**src/rtl/neighbor_exchange_receiver_if.sv**
```systemverilog
// Halo-exchange receive bus: per-neighbour write inputs and flow control in,
// merged activation-buffer write port and phase status out.
interface neighbor_exchange_receiver_if #(
  parameter int TILE_SIZE      = 128,
  parameter int NEIGHBOR_COUNT = 8
);
  localparam int CW = $clog2(TILE_SIZE);
  localparam int SW = $clog2(NEIGHBOR_COUNT);

  logic                               start;
  logic [NEIGHBOR_COUNT-1:0]          neighbor_present;
  logic [NEIGHBOR_COUNT-1:0][7:0]     neighbor_input_value;
  logic [NEIGHBOR_COUNT-1:0][CW-1:0]  neighbor_input_row;
  logic [NEIGHBOR_COUNT-1:0][CW-1:0]  neighbor_input_column;
  logic [NEIGHBOR_COUNT-1:0]          neighbor_input_write_enable;
  logic [NEIGHBOR_COUNT-1:0]          neighbor_exchange_done;
  logic [NEIGHBOR_COUNT-1:0]          neighbor_cts;
  logic [CW-1:0]                      buffer_row_write;
  logic [CW-1:0]                      buffer_column_write;
  logic [7:0]                         buffer_data_write;
  logic                               buffer_write_enable;
  logic [SW-1:0]                      buffer_write_source;
  logic                               receive_done;
  logic                               busy;
  logic                               overflow_error;

  modport master (
    output start, neighbor_present, neighbor_input_value, neighbor_input_row,
           neighbor_input_column, neighbor_input_write_enable, neighbor_exchange_done,
    input  neighbor_cts, buffer_row_write, buffer_column_write, buffer_data_write,
           buffer_write_enable, buffer_write_source, receive_done, busy, overflow_error
  );

  modport slave (
    input  start, neighbor_present, neighbor_input_value, neighbor_input_row,
           neighbor_input_column, neighbor_input_write_enable, neighbor_exchange_done,
    output neighbor_cts, buffer_row_write, buffer_column_write, buffer_data_write,
           buffer_write_enable, buffer_write_source, receive_done, busy, overflow_error
  );
endinterface

```
**src/rtl/neighbor_exchange_receiver.sv**
```systemverilog
// Buffers halo writes from up to NEIGHBOR_COUNT neighbour tiles in per-source FIFOs
// and merges them round-robin onto a single activation-buffer write port.
module neighbor_exchange_receiver #(
  parameter int TILE_SIZE      = 128,
  parameter int NEIGHBOR_COUNT = 8,
  parameter int FIFO_DEPTH     = 4
) (
  input  logic                          clk,
  input  logic                          reset,
  neighbor_exchange_receiver_if.slave   bus
);
  localparam int CW   = $clog2(TILE_SIZE);
  localparam int SW   = $clog2(NEIGHBOR_COUNT);
  localparam int AW   = $clog2(FIFO_DEPTH);
  localparam int CNTW = AW + 1;
  localparam int EW   = 8 + 2 * CW;

  typedef enum logic [1:0] {IDLE, RECEIVE, DRAIN, DONE} state_t;

  state_t                            state_reg;
  logic [NEIGHBOR_COUNT-1:0]         done_mask_reg;
  logic [NEIGHBOR_COUNT-1:0]         cts_reg;
  logic [SW-1:0]                     last_grant_reg;
  logic [CW-1:0]                     row_reg;
  logic [CW-1:0]                     column_reg;
  logic [7:0]                        data_reg;
  logic                              write_enable_reg;
  logic [SW-1:0]                     source_reg;
  logic                              receive_done_reg;
  logic                              busy_reg;
  logic                              overflow_reg;

  logic                              active;
  logic [NEIGHBOR_COUNT-1:0]         fifo_empty;
  logic [NEIGHBOR_COUNT-1:0]         fifo_push;
  logic [NEIGHBOR_COUNT-1:0]         fifo_pop;
  logic [NEIGHBOR_COUNT-1:0]         fifo_drop;
  logic [NEIGHBOR_COUNT-1:0]         cts_next;
  logic [NEIGHBOR_COUNT-1:0][EW-1:0] fifo_head;
  logic                              grant_valid;
  logic [SW-1:0]                     grant_idx;
  logic [SW-1:0]                     cand;

  assign active = (state_reg == RECEIVE) || (state_reg == DRAIN);

  generate
    for (genvar gi = 0; gi < NEIGHBOR_COUNT; gi++) begin : g_src
      logic [EW-1:0]   mem [FIFO_DEPTH];
      logic [AW-1:0]   wr_ptr_reg;
      logic [AW-1:0]   rd_ptr_reg;
      logic [CNTW-1:0] count_reg;
      logic [CNTW-1:0] count_next;
      logic            full;

      assign full           = (count_reg == CNTW'(FIFO_DEPTH));
      assign fifo_empty[gi] = (count_reg == '0);
      assign fifo_pop[gi]   = grant_valid && (grant_idx == SW'(gi));
      // A pop on the same edge frees a slot, so a full FIFO still accepts.
      assign fifo_push[gi]  = bus.neighbor_input_write_enable[gi] && active &&
                              (!full || fifo_pop[gi]);
      assign fifo_drop[gi]  = bus.neighbor_input_write_enable[gi] && !fifo_push[gi];
      assign fifo_head[gi]  = mem[rd_ptr_reg];
      assign count_next     = count_reg + CNTW'(fifo_push[gi]) - CNTW'(fifo_pop[gi]);
      assign cts_next[gi]   = (CNTW'(FIFO_DEPTH) - count_next) >= CNTW'(2);

      always_ff @(posedge clk or posedge reset) begin
        if (reset) begin
          wr_ptr_reg <= '0;
          rd_ptr_reg <= '0;
          count_reg  <= '0;
        end else begin
          if (fifo_push[gi]) wr_ptr_reg <= wr_ptr_reg + 1'b1;
          if (fifo_pop[gi])  rd_ptr_reg <= rd_ptr_reg + 1'b1;
          count_reg <= count_next;
        end
      end

      always_ff @(posedge clk) begin
        if (fifo_push[gi])
          mem[wr_ptr_reg] <= {bus.neighbor_input_value[gi], bus.neighbor_input_row[gi],
                              bus.neighbor_input_column[gi]};
      end
    end
  endgenerate

  // Round-robin: search upward from the source after the last grant.
  always_comb begin
    grant_valid = 1'b0;
    grant_idx   = '0;
    cand        = '0;
    for (int k = 1; k <= NEIGHBOR_COUNT; k++) begin
      cand = SW'((int'(last_grant_reg) + k) % NEIGHBOR_COUNT);
      if (!grant_valid && !fifo_empty[cand]) begin
        grant_valid = 1'b1;
        grant_idx   = cand;
      end
    end
  end

  always_ff @(posedge clk or posedge reset) begin
    if (reset) begin
      state_reg        <= IDLE;
      done_mask_reg    <= '0;
      cts_reg          <= '0;
      last_grant_reg   <= SW'(NEIGHBOR_COUNT - 1);
      row_reg          <= '0;
      column_reg       <= '0;
      data_reg         <= '0;
      write_enable_reg <= 1'b0;
      source_reg       <= '0;
      receive_done_reg <= 1'b0;
      busy_reg         <= 1'b0;
      overflow_reg     <= 1'b0;
    end else begin
      write_enable_reg <= grant_valid;
      if (grant_valid) begin
        last_grant_reg <= grant_idx;
        source_reg     <= grant_idx;
        data_reg       <= fifo_head[grant_idx][EW-1 -: 8];
        row_reg        <= fifo_head[grant_idx][2*CW-1 -: CW];
        column_reg     <= fifo_head[grant_idx][CW-1:0];
      end

      if (state_reg == IDLE && bus.start) overflow_reg <= |fifo_drop;
      else                                overflow_reg <= overflow_reg | (|fifo_drop);

      case (state_reg)
        IDLE: begin
          receive_done_reg <= 1'b0;
          if (bus.start) begin
            state_reg     <= RECEIVE;
            done_mask_reg <= ~bus.neighbor_present;
            busy_reg      <= 1'b1;
            cts_reg       <= cts_next;
          end else begin
            busy_reg <= 1'b0;
            cts_reg  <= '0;
          end
        end
        RECEIVE: begin
          done_mask_reg <= done_mask_reg | bus.neighbor_exchange_done;
          busy_reg      <= 1'b1;
          cts_reg       <= cts_next;
          if (&done_mask_reg) state_reg <= DRAIN;
        end
        DRAIN: begin
          // A push landing on this edge keeps us draining.
          if ((&fifo_empty) && !(|fifo_push)) begin
            state_reg        <= DONE;
            busy_reg         <= 1'b0;
            cts_reg          <= '0;
            receive_done_reg <= 1'b1;
          end else begin
            busy_reg <= 1'b1;
            cts_reg  <= cts_next;
          end
        end
        default: begin
          state_reg        <= IDLE;
          receive_done_reg <= 1'b0;
          busy_reg         <= 1'b0;
          cts_reg          <= '0;
        end
      endcase
    end
  end

  assign bus.neighbor_cts        = cts_reg;
  assign bus.buffer_row_write    = row_reg;
  assign bus.buffer_column_write = column_reg;
  assign bus.buffer_data_write   = data_reg;
  assign bus.buffer_write_enable = write_enable_reg;
  assign bus.buffer_write_source = source_reg;
  assign bus.receive_done        = receive_done_reg;
  assign bus.busy                = busy_reg;
  assign bus.overflow_error      = overflow_reg;
endmodule

```
**src/flat_wrapper.sv**
```systemverilog
// flat-port wrapper written by rule: the top's interface ports become plain ports
module neighbor_exchange_receiver_flat 
#(
  parameter int TILE_SIZE      = 128,
  parameter int NEIGHBOR_COUNT = 8,
  parameter int FIFO_DEPTH     = 4
)
  (clk, reset, bus_start, bus_neighbor_present, bus_neighbor_input_value, bus_neighbor_input_row, bus_neighbor_input_column, bus_neighbor_input_write_enable, bus_neighbor_exchange_done, bus_neighbor_cts, bus_buffer_row_write, bus_buffer_column_write, bus_buffer_data_write, bus_buffer_write_enable, bus_buffer_write_source, bus_receive_done, bus_busy, bus_overflow_error);
  neighbor_exchange_receiver_if #(.TILE_SIZE(TILE_SIZE), .NEIGHBOR_COUNT(NEIGHBOR_COUNT)) bus_i ();
  input  logic clk;
  input  logic reset;
  input wire logic [$bits(bus_i.start)-1:0] bus_start;
  input wire logic [$bits(bus_i.neighbor_present)-1:0] bus_neighbor_present;
  input wire logic [$bits(bus_i.neighbor_input_value)-1:0] bus_neighbor_input_value;
  input wire logic [$bits(bus_i.neighbor_input_row)-1:0] bus_neighbor_input_row;
  input wire logic [$bits(bus_i.neighbor_input_column)-1:0] bus_neighbor_input_column;
  input wire logic [$bits(bus_i.neighbor_input_write_enable)-1:0] bus_neighbor_input_write_enable;
  input wire logic [$bits(bus_i.neighbor_exchange_done)-1:0] bus_neighbor_exchange_done;
  output wire logic [$bits(bus_i.neighbor_cts)-1:0] bus_neighbor_cts;
  output wire logic [$bits(bus_i.buffer_row_write)-1:0] bus_buffer_row_write;
  output wire logic [$bits(bus_i.buffer_column_write)-1:0] bus_buffer_column_write;
  output wire logic [$bits(bus_i.buffer_data_write)-1:0] bus_buffer_data_write;
  output wire logic [$bits(bus_i.buffer_write_enable)-1:0] bus_buffer_write_enable;
  output wire logic [$bits(bus_i.buffer_write_source)-1:0] bus_buffer_write_source;
  output wire logic [$bits(bus_i.receive_done)-1:0] bus_receive_done;
  output wire logic [$bits(bus_i.busy)-1:0] bus_busy;
  output wire logic [$bits(bus_i.overflow_error)-1:0] bus_overflow_error;
  assign bus_i.start = bus_start;
  assign bus_i.neighbor_present = bus_neighbor_present;
  assign bus_i.neighbor_input_value = bus_neighbor_input_value;
  assign bus_i.neighbor_input_row = bus_neighbor_input_row;
  assign bus_i.neighbor_input_column = bus_neighbor_input_column;
  assign bus_i.neighbor_input_write_enable = bus_neighbor_input_write_enable;
  assign bus_i.neighbor_exchange_done = bus_neighbor_exchange_done;
  assign bus_neighbor_cts = bus_i.neighbor_cts;
  assign bus_buffer_row_write = bus_i.buffer_row_write;
  assign bus_buffer_column_write = bus_i.buffer_column_write;
  assign bus_buffer_data_write = bus_i.buffer_data_write;
  assign bus_buffer_write_enable = bus_i.buffer_write_enable;
  assign bus_buffer_write_source = bus_i.buffer_write_source;
  assign bus_receive_done = bus_i.receive_done;
  assign bus_busy = bus_i.busy;
  assign bus_overflow_error = bus_i.overflow_error;
  neighbor_exchange_receiver #(.TILE_SIZE(TILE_SIZE), .NEIGHBOR_COUNT(NEIGHBOR_COUNT), .FIFO_DEPTH(FIFO_DEPTH)) u_core (.clk(clk), .reset(reset), .bus(bus_i));
endmodule
```
**config.mk**
```make
export PLATFORM = asap7
export DESIGN_NAME = neighbor_exchange_receiver_flat
export DESIGN_NICKNAME = d
export VERILOG_FILES = /design/src/rtl/neighbor_exchange_receiver_if.sv /design/src/rtl/neighbor_exchange_receiver.sv /design/src/flat_wrapper.sv
export SDC_FILE = /design/constraint.sdc
export NUM_CORES = 1
export LEC_CHECK = 0
export BUFFER_PORTS_ARGS = -buffer_cell BUFx2_ASAP7_75t_R
export CAP_MARGIN = 25
export CORE_MARGIN = 2.5
export CORE_UTILIZATION = 35
export CORNER = WC
export CTS_CLUSTER_SIZE = 25
export DETAILED_ROUTE_END_ITERATION = 10
export SYNTH_ARGS = -nofsm -noshare
export SYNTH_HDL_FRONTEND = slang
export SYNTH_SLANG_ARGS = --single-unit
```
**constraint.sdc**
```tcl
# times in ps, capacitances in fF
create_clock -name clk -period 1000 [get_ports clk]
set_input_delay 150 -clock clk [delete_from_list [all_inputs] [get_ports clk]]
set_output_delay 150 -clock clk [all_outputs]
set_load 1 [all_outputs]
```
* After elaboration in Yosys (flattened, before gate mapping)
Memories as Yosys holds them, arrays and structs flattened. Index checks and enable logic that the tools add are counted.
Storage, ports and cells: output and inout bits 37, register bits after elaboration 106, input bits 203, logic and storage cells 296, bits in writable memories 704, memories 8
Memory list:
- u_core.g_src[0].mem | depth 4, width 22, read ports 1, clocked after memory_dff 0, wr ports 1, RTL line neighbor_exchange_receiver.sv:48 | logic [EW-1:0] mem [FIFO_DEPTH];
- u_core.g_src[1].mem | depth 4, width 22, read ports 1, clocked after memory_dff 0, wr ports 1, RTL line neighbor_exchange_receiver.sv:48
- u_core.g_src[2].mem | depth 4, width 22, read ports 1, clocked after memory_dff 0, wr ports 1, RTL line neighbor_exchange_receiver.sv:48
- u_core.g_src[3].mem | depth 4, width 22, read ports 1, clocked after memory_dff 0, wr ports 1, RTL line neighbor_exchange_receiver.sv:48
- u_core.g_src[4].mem | depth 4, width 22, read ports 1, clocked after memory_dff 0, wr ports 1, RTL line neighbor_exchange_receiver.sv:48
- u_core.g_src[5].mem | depth 4, width 22, read ports 1, clocked after memory_dff 0, wr ports 1, RTL line neighbor_exchange_receiver.sv:48
- +2 memories
Cells by class: magnitude comparators 17, bitwise gates (word level) 4, eq/ne operators 20, add/sub/neg operators 48, multiplexer cells 65, reductions and logical operators 98
Operator list (count):
- $bmux W22 S3 | 1
- $logic_and A1 B1 Y1 | 41
- $eq A3 B3 Y1 const B | 12
- $lt A3 B4 Y1 const B | 9
- $mux W1 | 36
- $add A2 B1 Y2 const B | 16
- $logic_not A1 Y1 | 30
- $logic_not A3 Y1 | 9
- $add A3 B1 Y3 | 8
- $bmux W1 S3 | 8
- $ge A3 B2 Y1 const B | 8
- $mux W3 | 8
- $mux W8 | 3
- $pmux W8 S3 | 1
- $sub A3 B1 Y3 | 8
- $sub A3 B3 Y3 const A | 8
- $mux W22 | 1
- $pmux W8 S2 | 1
- $reduce_and A8 Y1 | 2
- $reduce_or A8 Y1 | 2
- $add A3 B3 Y3 const B | 4
- $logic_or A1 B1 Y1 | 9
- $not A8 Y8 | 1
- $or A8 B8 Y8 | 1
- 17 further kinds | 25

* Longest topological paths before layout
Gate-level depths: netlist of the first run.
word-level depth 34, depth in mapped cells 22, gate-level depth less buffers 17

* Least setup slack after synthesis of the first run
OpenSTA, ideal clock, no wires.
kind register to register, start register u_core.last_grant_reg[1], end register u_core.cts_reg[2] (netlist: u_core.bus.neighbor_cts[2]), required time 989.4 ps, arrival 1034.9 ps, slack -45.5 ps, buffers on the path 5, period minus slack after synthesis 1045.5 ps, cell stages (with the launch flop) 23, setup time 10.6 ps, cell sequence DFFASRHQNx1 BUFx6f BUFx12f NAND2x1 XNOR2x2 OR3x1 AO221x1 OA21x2 OA21x2 AO32x1 BUFx2 AOI211x1 OA21x2 BUFx2 AOI21x1 OR2x2 FAx1 XOR2x2 XNOR2x2 NAND2x1 OR4x1 OA211x2 BUFx6f
On the way: cells in the longest elaborated chain, start to end 34, elaborated cells on any way between the ends 102, classes of those cells 11 x add/sub; 1 x order compare; 7 x eq/ne; 35 x mux; 48 x reduce/logical
Ends and longest elaborated chain:
- start, declared | RTL line neighbor_exchange_receiver.sv:23 | logic [SW-1:0] last_grant_reg;
- start signal, assigned | RTL line neighbor_exchange_receiver.sv:105 | last_grant_reg <= SW'(NEIGHBOR_COUNT - 1);
- start signal, assigned | RTL line neighbor_exchange_receiver.sv:117 | last_grant_reg <= grant_idx;
- $add A3 B2 Y3 | RTL line neighbor_exchange_receiver.sv:92 | cand = SW'((int'(last_grant_reg) + k) % NEIGHBOR_COUNT);
- $bmux W1 S3 | RTL line neighbor_exchange_receiver.sv:93 | if (!grant_valid && !fifo_empty[cand]) begin
- $mux W1 (not written as such) | RTL line neighbor_exchange_receiver.sv:93
- $logic_not A1 Y1 | RTL line neighbor_exchange_receiver.sv:93
- $logic_and A1 B1 Y1 | RTL line neighbor_exchange_receiver.sv:93
- $mux W1 | RTL line neighbor_exchange_receiver.sv:93
- $logic_not A1 Y1 | RTL line neighbor_exchange_receiver.sv:93
- $logic_and A1 B1 Y1 | RTL line neighbor_exchange_receiver.sv:93
- [... 19 more ...]
- $logic_and A1 B1 Y1 | RTL line neighbor_exchange_receiver.sv:59 | assign fifo_push[gi] = bus.neighbor_input_write_enable[gi] && active &&
- $add A3 B1 Y3 | RTL line neighbor_exchange_receiver.sv:63 | assign count_next = count_reg + CNTW'(fifo_push[gi]) - CNTW'(fifo_pop[gi]);
- $sub A3 B1 Y3 (*) | RTL line neighbor_exchange_receiver.sv:63
- named net u_core.g_src[2].count_next[2] | RTL line neighbor_exchange_receiver.sv:52 | logic [CNTW-1:0] count_next;
- $sub A3 B3 Y3 (*) | RTL line neighbor_exchange_receiver.sv:64 | assign cts_next[gi] = (CNTW'(FIFO_DEPTH) - count_next) >= CNTW'(2);
- $ge A3 B2 Y1 (*) | RTL line neighbor_exchange_receiver.sv:64
- $mux W8 (on tied branches) | RTL line neighbor_exchange_receiver.sv:148, neighbor_exchange_receiver.sv:130
- $pmux W8 S3 (*) | RTL line neighbor_exchange_receiver.sv:127 | case (state_reg)
- end signal, assigned | RTL line neighbor_exchange_receiver.sv:134 | cts_reg <= cts_next;
- end signal, assigned | RTL line neighbor_exchange_receiver.sv:143 | cts_reg <= cts_next;
- end signal, assigned | RTL line neighbor_exchange_receiver.sv:155 | cts_reg <= cts_next;
- end, declared | RTL line neighbor_exchange_receiver.sv:22 | logic [NEIGHBOR_COUNT-1:0] cts_reg;
Mark *: on every way through the listed nets, which the timed path passes. The rest lies on a longest branch. The select of a mux whose other input is x is not followed. A chain may end at the register's enable or synchronous reset.

* Worst setup path after layout of the first run
start register u_core.last_grant_reg[1], end register u_core.cts_reg[6] (netlist: u_core.bus.neighbor_cts[6])
On the way: cells in the longest elaborated chain, start to end 34, elaborated cells on any way between the ends 102, classes of those cells 11 x add/sub; 1 x order compare; 7 x eq/ne; 35 x mux; 48 x reduce/logical
Ends and longest elaborated chain:
- $add A3 B2 Y3 | RTL line neighbor_exchange_receiver.sv:92
- $bmux W1 S3 | RTL line neighbor_exchange_receiver.sv:93
- $mux W1 (not written as such) | RTL line neighbor_exchange_receiver.sv:93
- $logic_not A1 Y1 | RTL line neighbor_exchange_receiver.sv:93
- $logic_and A1 B1 Y1 | RTL line neighbor_exchange_receiver.sv:93
- $mux W1 | RTL line neighbor_exchange_receiver.sv:93
- $logic_not A1 Y1 | RTL line neighbor_exchange_receiver.sv:93
- $logic_and A1 B1 Y1 | RTL line neighbor_exchange_receiver.sv:93
- [... 18 more ...]
- $logic_or A1 B1 Y1 | RTL line neighbor_exchange_receiver.sv:60 | (!full || fifo_pop[gi]);
- $logic_and A1 B1 Y1 | RTL line neighbor_exchange_receiver.sv:59
- $add A3 B1 Y3 | RTL line neighbor_exchange_receiver.sv:63
- $sub A3 B1 Y3 | RTL line neighbor_exchange_receiver.sv:63
- $sub A3 B3 Y3 | RTL line neighbor_exchange_receiver.sv:64
- $ge A3 B2 Y1 | RTL line neighbor_exchange_receiver.sv:64
- $mux W8 (on tied branches) | RTL line neighbor_exchange_receiver.sv:148, neighbor_exchange_receiver.sv:130
- $pmux W8 S3 (*) | RTL line neighbor_exchange_receiver.sv:127
Every way passes the cells marked *; elsewhere a longest branch is shown, timed or not. The select of a mux whose other input is x is not followed.

==> impl_metrics.ini, run 1 <==
[floorplan]
pin_count = 240
die_height_um = 45.4
die_x_um = 45.4
start_util = 0.355
die-area_um2 = 2060
core-area_um2 = 1610
rows = 148

[setup_path]
cp.required_ps = 1112
start_kind = flop
setup.worst_path.start = u_core.last_grant_reg[1]
arrival_ps = 1091
rr_startpoint = u_core.last_grant_reg[1]
path_class = flop to flop
rr_worst_depth = 16
critPathMaxFanout = 8
end_kind = flop

[synth]
synth_top_flop_cell = DFFHQNx1
ys_types = 39
synth_warnings = 1
synth_area_um2 = 571
synth_top_area_share = 0.359
yosys.area.top_type = DFFHQNx1
synth.area.top_cells = DFFHQNx1 (36%), AO21x1 (11%), NOR2x1 (9.0%)
async_flop_share = 0.131
avgSynthCellArea_um2 = 0.127
ys_seq_elements = 810
synth_cells = 4486
synth.yosys.seq_area_share = 0.430

[cells_and_area]
insertedDiodeCount = 0
drive_above_1_share = 0.240
multi_input_area_um2 = 280
finish.utilization = 0.380
fill_cells = 7679
final_net_count = 4873
regArea_um2 = 245
synthToLayoutAreaGrowth_pct = 7.13
largest_reg_flops = 704

[clock_tree]
cts.sinks = 810
clk_latency_ps = 156
cts.reportedPaths.clkPinSlew_ps = 25
htreeDepth = 2
clock-root-buffer = BUFx8
cts_tree = built
cts_max_path_buffers = 3
cts_buffers = 49

[worst_hold_path]
hp-class = input pin to flop
hold_start = bus_neighbor_present[7]
whs_path_depth = 2

[routing]
finalWirelength_mm = 14.3
wl_per_cell_um = 2.82
post-route-drc-count = 0
dr.pass1.iters = 7
antenna_left = 0
first_iter_violations = 871
vias_per_cell = 7.70
num_vias = 39100

[global_routing]
overflow = 0
grt.total_usage = 0.0803
grt_max_degree = 91
grt_pass1_wl_mm = 20.7
grt_pass1_vias = 33600

[timing]
fmaxAchievable_mhz = 1020
grt_setup_unrepaired = false
min_period_over_period = 0.979
finalSetupViolations = 0
hold_violations = 0
slew_viol_final = 0
fin_crit_ps = 979
finalClockSkew_ps = 18.6
maxSlewHeadroom = 0.101
tightest_slew_ps = 288

[place]
gp_congestion = 0.576
port_buffers = 239
place_hpwl_mm = 9.91

[job]
drv_cap = 0

[outcome]
status = completed
==> logic make-up after synthesis <==
group	count (synthesis)	synth area share
simple gates	1473	0.231
compound gates	1351	0.241
flops	810	0.430
buf+inv	788	0.0805
xor+xnor	56	0.0157
fa+ha+maj	7	0.00250
other cells	1	0.0000765
==> layer usage <==
layer  wire, µm  global-route usage  vias up
M4         1240              0.0219      274
M5          703              0.0250        6
M3         6300               0.149     1827
M6            0                   0        0
M7            0                   0        -
M2         6040               0.197    21700
M1            -                   -    15300
==> repair_timing <==
item	in CTS	in global routing
hold buffers	7	0
endpoints found under the hold margin	7	0
setup endpoints to repair	0	139
resized for setup	0	14
setup buffers	0	7
==> Yosys cell counts, types with 2 or more instances <==
cell           n
AND2x2        40
AND3x1        86
AND4x1       126
AND5x1         2
AO211x2        9
AO21x1       727
AO221x1        4
AO22x1         4
AO32x1         6
AOI211x1      17
AOI21x1       21
AOI22x1        6
BUFx2        318
BUFx3         32
BUFx6f         6
DFFASRHQNx1  106
DFFHQNx1     704
FAx1           7
INVx1        429
INVx2          2
NAND2x1      375
NAND3x1        7
NOR2x1       587
NOR3x1         5
OA211x2      371
OA21x2       118
OA22x2         4
OAI21x1       61
OR2x2         51
OR3x1        168
OR4x1         21
OR5x1          5
XNOR2x2       49
XOR2x2         7
==> worst max-delay path: stages (launching register included) <==
cell	delay (ps)
DFFASRHQNx1	110
BUFx6f	46
AND4x1	62
AOI211x1	38
OR3x1	79
AO211x2	50
OR5x1	81
AO21x1	55
BUFx2	51
AOI211x1	37
XNOR2x2	65
OR2x2	39
FAx1	50
XNOR2x2	77
AND3x1	32
OAI21x1	17
AND4x1	47
==> final cells by class <==
cell class / count / share of cell area
Clock buffer: 77 / 0.0329
Multi-Input combinational cell: 2887 / 0.457
Clock inverter: 14 / 0.00333
Tie cell: 106 / 0.00757
Timing Repair Buffer: 378 / 0.0491
Sequential cell: 810 / 0.401
Inverter: 431 / 0.0309
Tap cell: 371 / 0.0177
==> stage by stage <==
step	setup slack (ps)	std cells	hold WS (ps)	area [µm²]	TNS (ps)
final	20.8	5074	14.0	612	0
after global routing	0.223	5074	4.87	612	0
after CTS	0.188	5067	5.29	611	0
after detailed placement	12.2	4969	84.1	589	0
after global placement	19.2	4969	83.7	589	0
after floorplan	-5.31	4591	80.2	576	-5.31
==> placed cells by master, fill, tap and decap left out, types with 9 or more instances in the layout <==
| cell type | count |
|---|---|
| NOR2x1 | 587 |
| OA211x2 | 371 |
| AOI211x1 | 17 |
| BUFx2 | 333 |
| OR2x2 | 51 |
| BUFx16f | 46 |
| AOI21x1 | 21 |
| INVx1 | 427 |
| AO211x2 | 9 |
| TIEHIx1 | 106 |
| BUFx4f | 11 |
| OR4x1 | 21 |
| BUFx6f | 21 |
| NAND2x1 | 374 |
| OAI21x1 | 61 |
| DFFASRHQNx1 | 106 |
| BUFx5 | 15 |
| AO21x1 | 727 |
| BUFx3 | 14 |
| AND4x1 | 126 |
| DFFHQNx1 | 704 |
| OA21x2 | 118 |
| AND3x1 | 86 |
| OR3x1 | 166 |
| XNOR2x2 | 49 |
| AND2x2 | 39 |
==> final timing paths <==
kind | endpoint | slack (ps)
max | u_core.bus.neighbor_cts[6] | 21
min | u_core.done_mask_reg[7] | 14
max reg2reg | u_core.bus.neighbor_cts[6] | 21
min reg2reg | u_core.bus.buffer_write_source[0] | 84
max in group asynchronous | u_core.g_src[7].count_reg[0] | 721
min in group asynchronous | u_core.g_src[3].rd_ptr_reg[0] | 49
Power of run 1 is not shown: default switching activity piles up to over one toggle a cycle in this logic, so the estimate is an artifact.
==> run 2, diff against run 1 <==
- CTS_BUF_LIST: not set -> BUFx4_ASAP7_75t_R
==> impl_metrics.ini, run 2 (synthesized netlist as in run 1, its figures left out) <==
[place]
dp_cells = 4969
port_buffers = 239
gp_congestion = 0.576
place_hpwl_mm = 9.91

[cells_and_area]
final_net_count = 5363
fill_cells = 7882
multi_input_area_um2 = 280
largest_reg_flops = 704
final_cell_mix = AO21x1 (727), BUFx2 (713), DFFHQNx1 (704), NOR2x1 (587), INVx1 (427)
layout_commonest_cell = AO21x1
drive_above_1_share = 0.320
insertedDiodeCount = 0
synthToLayoutAreaGrowth_pct = 12.8
finish.utilization = 0.400
fin_cells = 5632
regArea_um2 = 245

[outcome]
status = completed

[floorplan]
rows = 148
die_height_um = 45.4
start_util = 0.355
core-area_um2 = 1610
pin_count = 240
die-area_um2 = 2060
die_x_um = 45.4

[global_routing]
grt_pass1_wl_mm = 21.5
overflow = 0
grt.total_usage = 0.0834
grt_max_degree = 91
grt_pass1_vias = 36000

[clock_tree]
cts.sinks = 810
clock-root-buffer = BUFx4
cts_buffers = 153
htreeDepth = 4
cts_tree = built
clk_latency_ps = 198
cts.reportedPaths.clkPinSlew_ps = 29
cts_max_path_buffers = 3

[timing]
hold_violations = 0
maxSlewHeadroom = 0.185
tightest_slew_ps = 261
finalSetupViolations = 0
slew_viol_final = 0
finalClockSkew_ps = 19.8
hold_slack_ps = 24.0
min_period_over_period = 0.978
fin_crit_ps = 978
fmaxAchievable_mhz = 1020
finalSetupTns_ps = 0
grt_setup_unrepaired = true

[setup_path]
rr_startpoint = u_core.last_grant_reg[1]
rr_worst_depth = 16
cpMostUsedCell = XNOR2x2
critPathBufInv = 3
cp.required_ps = 1176
slowest_stage = DFFASRHQNx1
start_kind = flop
path_class = flop to flop
critical-path-top-delay-family = simple AND/OR/NAND/NOR gates
path_cells = BUFx6f > OR2x2 > XNOR2x2 > AO32x1 > AO211x2 > OR5x1 > AO21x1 > BUFx2 > AOI211x1 > XNOR2x2 > OR2x2 > FAx1 > XNOR2x2 > BUFx3 > OR4x1 > AND4x1
cp_slowest_stage_delay_ps = 118
rrSetupSlack_ps = 22
reg2reg_to = u_core.bus.neighbor_cts[6]
arrival_ps = 1153
crit_end = u_core.bus.neighbor_cts[6]
end_kind = flop
crit_cells = 16
critPathMaxFanout = 8
setup.worst_path.start = u_core.last_grant_reg[1]

[worst_hold_path]
hp-class = input pin to asynchronous set/reset pin

[routing]
antenna_left = 0
finalWirelength_mm = 14.8
dr.pass1.iters = 4
post-route-drc-count = 0
first_iter_violations = 930
num_vias = 41500
vias_per_cell = 7.37
wl_per_cell_um = 2.62

[job]
drv_cap = 0
## run 2: cell types whose count changed in the layout (fill, tap and decap cells not counted), sizes merged
| cell | delta |
|---|---|
| CKINVDC | -1 |
| BUF | +539 |
| INV | +20 |
## run 2: worst min path at each step
| stage | startpoint | endpoint |
|---|---|---|
| 3_3_place_gp | u_core.bus.buffer_write_source[1] | u_core.bus.buffer_write_source[1] |
| 6_report | reset | u_core.g_src[3].rd_ptr_reg[0] |
| 3_5_place_dp | u_core.bus.buffer_write_source[1] | u_core.bus.buffer_write_source[1] |
| 5_1_grt | bus_neighbor_input_row[5] | u_core.g_src[0].mem[0][12] |
| 4_1_cts | bus_neighbor_input_row[25] | u_core.g_src[3].mem[2][11] |
| 2_1_floorplan | u_core.bus.buffer_write_source[0] | u_core.bus.buffer_write_source[0] |
## run 2: routing by layer
layer  track usage  share of wire  vias to the layer above  routed length, µm
M7               0              0                        -                  0
M6               0              0                        0                  0
M5          0.0256          0.041                        2                600
M4          0.0261          0.091                      376               1340
M3           0.157           0.45                     2039               6700
M2           0.200           0.42                    22700               6130
M1               -              -                    16400                  -
## run 2: area by class of cell
class                      count  share of cell area
sequential                   810               0.381
tie                          106             0.00719
timing repair buffer         764              0.0903
clock buffer                 230              0.0364
clock inverter                33             0.00461
multi-input combinational   2887               0.434
inverter                     431              0.0294
tap                          371              0.0168
## run 2: per-stage QoR
| stage | setup slack [ps] | instance area, µm² |
|---|---|---|
| 3_5_place_dp | 12.2 | 589 |
| 6_report | 22.3 | 645 |
| 5_1_grt | -9.41 | 645 |
| 4_1_cts | 1.22 | 635 |
| 2_1_floorplan | -5.31 | 576 |
| 3_3_place_gp | 19.2 | 589 |
## run 2: what timing repair did
item | in CTS | in global routing
setup buffers | 0 | 9
resized for setup | 0 | 14
hold endpoints to repair | 730 | 320
hold buffers | 278 | 113
setup endpoints to repair | 0 | 171
## run 2: tightest hold or removal path, cell delays in order
cell and delay [ps]:
BUFx2 23, BUFx2 33, INVx4 59
Power of run 2 is left out for the same reason.
==> run 3, diff against run 2 <==
- clock period: 1000 -> 1010 ps (I/O delays scaled with it)
==> impl_metrics.ini, run 3 (synthesized netlist as in run 1, its figures left out) <==
[floorplan]
die_height_um = 45.4
die_x_um = 45.4
core-area_um2 = 1610
die-area_um2 = 2060
start_util = 0.355
rows = 148
pin_count = 240

[cells_and_area]
layout_commonest_cell = AO21x1
fill_cells = 8013
insertedDiodeCount = 0
final_cell_mix = AO21x1 (727), DFFHQNx1 (704), BUFx2 (646), NOR2x1 (587), INVx1 (429)
final_net_count = 5309
multi_input_area_um2 = 280
drive_above_1_share = 0.315
regArea_um2 = 245
largest_reg_flops = 704
synthToLayoutAreaGrowth_pct = 12.3
fin_cells = 5591

[routing]
first_iter_violations = 943
post-route-drc-count = 0
dr.pass1.iters = 4
wl_per_cell_um = 2.62
finalWirelength_mm = 14.7
vias_per_cell = 7.42
num_vias = 41500
antenna_left = 0

[setup_path]
cp.required_ps = 1187
slowest_stage = DFFASRHQNx1
path_class = flop to flop
cp_slowest_stage_delay_ps = 104
rrSetupSlack_ps = 23
path_cells = BUFx6f > AND4x1 > AOI211x1 > OR3x2 > AO211x2 > OR5x1 > NAND2x1 > OA21x2 > AOI211x1 > AND2x4 > AOI21x1 > OR2x2 > FAx1 > XOR2x2 > XNOR2x2 > NAND2x1 > OR4x1 > OA211x2
critPathBufInv = 1
start_kind = flop
end_kind = flop
critPathMaxFanout = 16
critical-path-top-delay-family = simple AND/OR/NAND/NOR gates
arrival_ps = 1164

[clock_tree]
htreeDepth = 4
clock-root-buffer = BUFx4
cts.sinks = 810
cts_tree = built
cts.reportedPaths.clkPinSlew_ps = 27
cts_max_path_buffers = 3
clk_latency_ps = 196
cts_buffers = 154

[timing]
maxSlewHeadroom = -0.0274
slew_viol_final = 42
fmaxAchievable_mhz = 1010
min_period_over_period = 0.977
finalSetupViolations = 0
hold_violations = 0
finalClockSkew_ps = 16.0
grt_setup_unrepaired = true
fin_crit_ps = 987
tightest_slew_ps = 329

[global_routing]
grt_pass1_vias = 35100
grt_pass1_wl_mm = 21.1
grt_max_degree = 91
overflow = 0
grt.total_usage = 0.0822

[place]
port_buffers = 239
gp_congestion = 0.576
place_hpwl_mm = 9.86
dp_cells = 4962

[job]
drv_cap = 0

[worst_hold_path]
hp-class = input pin to flop

[outcome]
failed_checks = slew limit
status = finished, violations left
## run 3: changes by cell type in the layout (fill, tap and decap cells not counted), moves of 5 or more
cell    before  now
BUFx2      713  646
BUFx4      230  241
BUFx5       15   23
BUFx3       13   19
BUFx6f      21   16
INVx3        1    8
## run 3: metal layers
layer  GRT usage  vias up  wire length [µm]
M3         0.153     2075              6620
M2         0.196    22700              6040
M1             -    16300                 -
M4        0.0290      388              1420
M5        0.0249        2               588
M6             0        0                 0
M7             0        -                 0
## run 3: worst paths after layout
path | depth (start not counted) | from | end
setup / recovery | 18 | u_core.last_grant_reg[1] | u_core.bus.neighbor_cts[2]
hold / removal | 3 | bus_neighbor_input_row[25] | u_core.g_src[3].mem[1][11]
setup reg to reg | 18 | u_core.last_grant_reg[1] | u_core.bus.neighbor_cts[2]
hold reg to reg | 1 | u_core.bus.buffer_write_source[1] | u_core.bus.buffer_write_source[1]
max in group asynchronous | 4 | reset | u_core.last_grant_reg[1]
min in group asynchronous | 3 | reset | u_core.bus.buffer_row_write[1]
## run 3: repair_timing
item | in CTS | in global routing
endpoints found under the hold margin | 692 | 389
cloned | 0 | 1
setup buffers | 0 | 6
pin swaps | 0 | 6
hold buffers | 201 | 142
setup endpoints to repair | 5 | 112
gates resized for setup | 2 | 12
## run 3: area by class of cell
type / instances / share of cell area
Multi-Input combinational cell: 2888 / 0.436
Clock inverter: 36 / 0.00388
Tie cell: 106 / 0.00722
Clock buffer: 241 / 0.0383
Tap cell: 371 / 0.0169
Inverter: 431 / 0.0295
Sequential cell: 810 / 0.382
Timing Repair Buffer: 708 / 0.0854
## run 3: stage by stage
step	area [µm²]	setup WS, ps	hold slack [ps]	util	setup TNS (ps)
2_1_floorplan	576	1.01	80.2	-	0
3_3_place_gp	588	24.1	83.3	0.365	0
3_5_place_dp	588	12.1	84.1	0.365	0
4_1_cts	630	1.48	0.0399	0.391	0
5_1_grt	642	-1.92	0.0424	0.398	-2.32
6_report	642	23.4	25.9	0.398	0
## run 3: worst min-delay path, cell delays in order
cell,delay (ps)
BUFx2,23
BUFx2,33
AO21x1,33
Power of run 3 is left out for the same reason.
